[config.mk]
export PLATFORM = asap7
export DESIGN_NAME = s_box
export DESIGN_NICKNAME = d
export VERILOG_FILES = /design/src/rtl/s_box.sv
export SDC_FILE = /design/constraint.sdc
export NUM_CORES = 1
export LEC_CHECK = 0
export BUFFER_PORTS_ARGS = -buffer_cell BUFx2_ASAP7_75t_R
export CAP_MARGIN = 40
export CORE_ASPECT_RATIO = 1.1
export CORE_MARGIN = 1
export CORE_UTILIZATION = 60
export CORNER = WC
export CTS_CLUSTER_SIZE = 12
export DETAILED_ROUTE_END_ITERATION = 8
export GPL_ROUTABILITY_DRIVEN = 0
export PLACE_DENSITY_LB_ADDON = 0.3
export SYNTH_ARGS = -nofsm -noshare
export SYNTH_HDL_FRONTEND = slang
export SYNTH_SLANG_ARGS = --single-unit
[constraint.sdc]
# times in ps, capacitances in fF
create_clock -name clk -period 4050 [get_ports clk]
set_input_delay 202.5 -clock clk [delete_from_list [all_inputs] [get_ports clk]]
set_output_delay 202.5 -clock clk [all_outputs]
set_load 10 [all_outputs]
[src/rtl/s_box.sv]
`default_nettype none
// ============================================================================
// Module      : s_box
// Description : AES forward S-box with a zero-latency combinational output and
//               a registered copy (asynchronous active-low reset).
// Revision    : 1.0 - initial release
// ============================================================================
module s_box (
    input  logic       clk,
    input  logic       rst_n,
    input  logic [0:7] in,
    output logic [0:7] out,
    output logic [0:7] out_q
);

    localparam logic [7:0] c_AFFINE = 8'h63;

    // Carry-less multiply reduced modulo x^8+x^4+x^3+x+1.
    function automatic logic [7:0] gf_mul(input logic [7:0] a, input logic [7:0] b);
        logic [7:0] p;
        logic [7:0] x;
        p = 8'h00;
        x = a;
        for (int k = 0; k < 8; k++) begin
            if (b[k]) begin
                p = p ^ x;
            end
            x = {x[6:0], 1'b0} ^ (x[7] ? 8'h1B : 8'h00);
        end
        return p;
    endfunction

    // a^254 equals a^-1 for a != 0 and yields 0 for a == 0.
    function automatic logic [7:0] gf_inv(input logic [7:0] a);
        logic [7:0] sq;
        logic [7:0] acc;
        sq  = a;
        acc = 8'h01;
        for (int k = 1; k < 8; k++) begin
            sq  = gf_mul(sq, sq);
            acc = gf_mul(acc, sq);
        end
        return acc;
    endfunction

    // LSB-first views: an ascending-range port copies across by numeric value.
    logic [7:0] w_in;
    logic [7:0] w_inv;
    logic [7:0] w_sub;
    logic [7:0] r_out_q;

    assign w_in  = in;
    assign w_inv = gf_inv(w_in);

    genvar i;
    generate
        for (i = 0; i < 8; i++) begin : g_affine
            assign w_sub[i] = w_inv[i]
                            ^ w_inv[(i + 4) % 8]
                            ^ w_inv[(i + 5) % 8]
                            ^ w_inv[(i + 6) % 8]
                            ^ w_inv[(i + 7) % 8]
                            ^ c_AFFINE[i];
        end
    endgenerate

    assign out = w_sub;

    always_ff @(posedge clk or negedge rst_n) begin
        if (!rst_n) begin
            r_out_q <= 8'h00;
        end else begin
            r_out_q <= w_sub;
        end
    end

    assign out_q = r_out_q;

endmodule
`default_nettype wire

; After elaboration in Yosys (flattened, before gate mapping)
; Cells that the tools add are included.
[word_totals]
ff_bits = 8
in_bits = 10
word_cells = 425
[op_classes]
mux = 203
bitwise_logic = 221
[ops]
columns = op, count
row1 = 8-bit 2-to-1 mux, 105
row2 = 8-bit by 5-bit bitwise XOR with 8-bit output, 91
row3 = 8-bit bitwise XOR, 91
row4 = 5-bit 2-to-1 mux, 92
row5 = 1-bit bitwise XOR, 28
row6 = 7-bit 2-to-1 mux, 1
row7 = "1-bit NOT, first input constant", 7
row8 = 6-bit 2-to-1 mux, 1
row9 = 4-bit 2-to-1 mux, 1
row10 = 1-bit NOT, 4
row11 = 3-bit 2-to-1 mux, 1
row12 = 2-bit 2-to-1 mux, 1
row13 = 1-bit 2-to-1 mux, 1

; Depth between registers and ports, before layout
[logic_depth]
ltp_word = 132
ltp_mapped = 55
ltp_nobuf = 46

; Worst setup path before layout
; No wires, ideal clock.
[synth_path]
path_type = input port to output port
startpoint = input in[2] in the netlist's numbering
endpoint = output out[4] in the netlist's numbering
arrival_time_ps = 2827.0
t_required_ps = 3847.5
path_slack_ps = 1020.5
cell_stages = 51
path_buffers = 5
path_cell_list = BUFx4f > XOR2x2 > OA211x2 > OA211x2 > OA21x2 > OR3x1 > BUFx6f > AO21x1 > BUFx6f > AND2x4 > OA31x2 > OR4x2 > AND2x2 > OR3x1 > NAND3x1 > AND4x1 > OA211x2 > BUFx2 > [15 not listed] > XNOR2x1 > XNOR2x2 > XNOR2x1 > XNOR2x1 > OA211x2 > OR3x1 > AO21x1 > OA211x2 > OR4x1 > AO21x2 > OA211x2 > OA21x2 > XNOR2x1 > XNOR2x1 > XNOR2x2 > XNOR2x1 > XNOR2x1 > XOR2x1
[synth_between]
elab_chain_cells = 127
elab_cells_between_ends = 384
cone_classes = 198 x mux / 186 x bitwise
[synth_lines]
columns = element, line_no
row1 = "start, declared", 11  ; input logic [0:7] in,
row2 = 8-bit by 5-bit bitwise XOR with 8-bit output or 8-bit 2-to-1 mux (tied branches), "28, 25"
row3 = 8-bit bitwise XOR or 8-bit by 5-bit bitwise XOR with 8-bit output (tied branches), "26, 28"
row4 = 8-bit 2-to-1 mux or 8-bit bitwise XOR (tied branches), "25, 26"
row5 = 8-bit bitwise XOR or 8-bit 2-to-1 mux (tied branches), "26, 25"
row6 = 8-bit 2-to-1 mux or 8-bit bitwise XOR (tied branches), "25, 26"
row7 = 8-bit bitwise XOR or 8-bit 2-to-1 mux (tied branches), "26, 25"
row8 = 8-bit 2-to-1 mux or 8-bit bitwise XOR (tied branches), "25, 26"
row9 = 8-bit bitwise XOR or 8-bit 2-to-1 mux (tied branches), "26, 25"
row10 = [111 not listed], -
row11 = 8-bit bitwise XOR, 26  ; p = p ^ x;
row12 = 8-bit 2-to-1 mux, 25  ; if (b[k]) begin
row13 = 8-bit bitwise XOR, 26
row14 = 8-bit 2-to-1 mux (*), 25
row15 = 1-bit bitwise XOR, 59  ; ^ w_inv[(i + 4) % 8]
row16 = 1-bit bitwise XOR, 60  ; ^ w_inv[(i + 5) % 8]
row17 = 1-bit bitwise XOR, 61  ; ^ w_inv[(i + 6) % 8]
row18 = 1-bit bitwise XOR (*), 62  ; ^ w_inv[(i + 7) % 8]
row19 = "end, declared", 12  ; output logic [0:7] out,
; Mark *: on every way between the ends. The rest lies on a longest branch, timed or not.

; Final worst setup path
[layout_path]
startpoint = input in[4] in the netlist's numbering
endpoint = output out[1] in the netlist's numbering
[layout_between]
elab_chain_cells = 127
elab_cells_between_ends = 384
cone_classes = 197 x mux / 187 x bitwise
[layout_lines]
columns = element, line_no
row1 = 8-bit by 5-bit bitwise XOR with 8-bit output, 28  ; x = {x[6:0], 1'b0} ^ (x[7] ? 8'h1B : 8'h00);
row2 = 8-bit bitwise XOR, 26
row3 = 8-bit 2-to-1 mux, 25
row4 = 8-bit bitwise XOR, 26
row5 = 8-bit 2-to-1 mux, 25
row6 = 8-bit bitwise XOR, 26
row7 = 8-bit 2-to-1 mux, 25
row8 = 8-bit bitwise XOR, 26
row9 = [111 not listed], -
row10 = 8-bit 2-to-1 mux, 25
row11 = 8-bit bitwise XOR, 26
row12 = 8-bit 2-to-1 mux (*), 25
row13 = 1-bit bitwise XOR, 59
row14 = 1-bit bitwise XOR, 60
row15 = 1-bit bitwise XOR, 61
row16 = 1-bit bitwise XOR (*), 62
row17 = 1-bit NOT (no line) (*), -
; Marked as above.

==> flow_summary.json <==
{
  "run_status": "finished, final reports clean",
  "grt_max_degree": 24,
  "synth-seq-area-share_pct": 1.42,
  "cts_setup_buffers": 0,
  "async_reset_ff_share_pct": 100,
  "setup_viol": 0,
  "dp_cells": 1845,
  "setup_tns_ps": 0,
  "routed_wirelength_um": 4680,
  "netlist_area_um2": 213,
  "clkSinkCount": 8,
  "worstPathMaxFanout": 23,
  "path_clk_slew_ps": 19,
  "postCtsHoldBufs": 0,
  "cts_root_buf": "BUFx4",
  "cts_tree": "built",
  "cts.repair.resized": 0,
  "finish.net_count": 1716,
  "instances_no_fill": 1848,
  "hp-class": "primary input to async pin",
  "fillers": 1885,
  "layout_common_cells": "XNOR2x2 (443), AND2x2 (222), AO21x1 (112)",
  "drt_iter0_markers": 260,
  "rows": 72,
  "crit_required_ps": 3848,
  "finalHoldViolCount": 0,
  "grtUsageTotal_pct": 12.5,
  "drc": 0,
  "drive_above_1_share_pct": 57.7,
  "finalCriticalPeriod_ps": 3471,
  "ys_warn_count": 1,
  "vias_per_cell": 8.46,
  "synth.avg_cell_area_um2": 0.122,
  "htree_num_levels": 1,
  "vias": 15600,
  "wire_per_inst_um": 2.53,
  "cp-startpoint": "in[4]",
  "slowest_stage": "OR4x2",
  "fmax_ghz": 0.288,
  "tightest_slew_ps": 197,
  "slowest_delay_ps": 112,
  "synthToLayoutAreaGrowth_pct": 0.151,
  "grt_first_pass_wirelength_um": 7170,
  "finalMaxSlewViolations": 0,
  "yosysUniqueCellTypes": 41,
  "dp_hpwl_um": 3750,
  "ys_ff_latch": 8,
  "maxCapViolations": 0,
  "rsz0062_at_grt": "no",
  "port_buffers": 25,
  "largest_reg_flops": 8,
  "end_kind": "primary output",
  "initial_core_util_pct": 61.1,
  "cp-start-kind": "primary input",
  "path_common_cell": "XNOR2x2",
  "numCtsBuffers": 3,
  "slew_headroom_pct": 38.4,
  "first_global_vias": 13700,
  "min_period_over_period_pct": 85.7,
  "die_h_um": 21.8,
  "mostFrequentLayoutCell": "XNOR2x2",
  "n_antenna_cell": 0,
  "final_util_pct": 61.2,
  "cp.arrival_ps": 3269,
  "ys.flop_type": "DFFASRHQNx1",
  "core_area_um2": 349,
  "clk_path_buf_depth": 2,
  "gr-total-overflow": 0,
  "crit_type": "primary input to primary output",
  "dr.pass1.iters": 4,
  "syn-instance-count": 1745,
  "pin_count": 26,
  "die_x_um": 20.0,
  "die_area_um2": 434,
  "postRouteAntennaNets": 0
}
-- routing by layer --
layer	global-route usage, %	routed length, um	up-vias
M4	0.737	357	52
M1	-	-	5890
M6	0	0	0
M2	27.4	1660	8860
M3	30.1	2620	839
M7	0	0	-
M5	0.749	43	0
-- metrics by stage --
| stage | cell area [um2] | worst slack (ps) | hold WS [ps] |
|---|---|---|---|
| after global placement | 213 | 642 | 204 |
| after detailed placement | 213 | 613 | 205 |
| after CTS | 213 | 608 | 136 |
| final | 213 | 579 | 135 |
| after global routing | 213 | 513 | 135 |
| after floorplan | 213 | 1021 | 174 |
-- synthesized netlist by cell type (5+ instances only) --
library cell / instances / area, um2
XNOR2x2: 443 / 71.0
NAND2x1: 80 / 7.00
OAI22x1: 5 / 0.729
OR2x2: 15 / 1.31
NOR2x1: 47 / 4.11
AO211x2: 28 / 6.53
OR3x1: 63 / 5.51
AND3x1: 92 / 8.05
OR4x1: 19 / 1.94
AOI21x1: 18 / 2.10
XOR2x2: 69 / 11.1
XNOR2x1: 44 / 7.70
OAI21x1: 33 / 3.85
NAND3x1: 21 / 3.37
NOR3x1: 19 / 3.05
AOI22x1: 13 / 1.90
BUFx6f: 7 / 1.02
BUFx2: 56 / 4.08
OA21x2: 76 / 7.76
OA211x2: 95 / 11.1
AO221x1: 5 / 0.729
BUFx3: 12 / 1.05
DFFASRHQNx1: 8 / 3.03
AND4x1: 19 / 1.94
AOI211x1: 35 / 6.12
AND2x2: 222 / 19.4
AO21x1: 112 / 9.80
AO22x1: 20 / 2.62
INVx1: 48 / 2.10
-- logic make-up (layout without fill, tap and decap cells) --
kind of cell / Yosys count / after routing / share of synthesized area (%)
other: 1 / 8 / 0.0205
buffers and inverters: 125 / 77 / 3.99
xor gates and xnor gates: 560 / 560 / 42.5
AOI/OAI and AO/OA: 446 / 446 / 25.4
and+or+nand+nor: 605 / 605 / 26.6
DFF: 8 / 8 / 1.42
-- critical path, delay by kind of cell --
kind | cells | cell delay, ps
AOI/OAI and AO/OA | 14 | 893
xor gates and xnor gates | 19 | 1184
buffers and inverters | 2 | 132
and+or+nand+nor | 13 | 834
-- final timing paths --
kind	depth (start not counted)	slack [ps]	to
worst max-delay path	48	579	out[1]
min in group clk	2	408	out_q[7]
worst min-delay path	1	135	out_q[4]$_DFF_PN0_
max in group asynchronous	1	3900	out_q[0]$_DFF_PN0_
-- final cells by class --
class	instances	area, um2	share of cell area [%]
tie	8	0.350	0.164
inverter	48	2.10	0.985
timing repair buffer	26	1.90	0.889
clock buffer	3	0.306	0.144
tap	144	4.20	1.97
multi-input combinational	1611	201	94.4
sequential	8	3.03	1.42
Power is left out: the tool's default activity adds up to more than one toggle a clock period on the data nets, which glitch-free logic cannot reach.
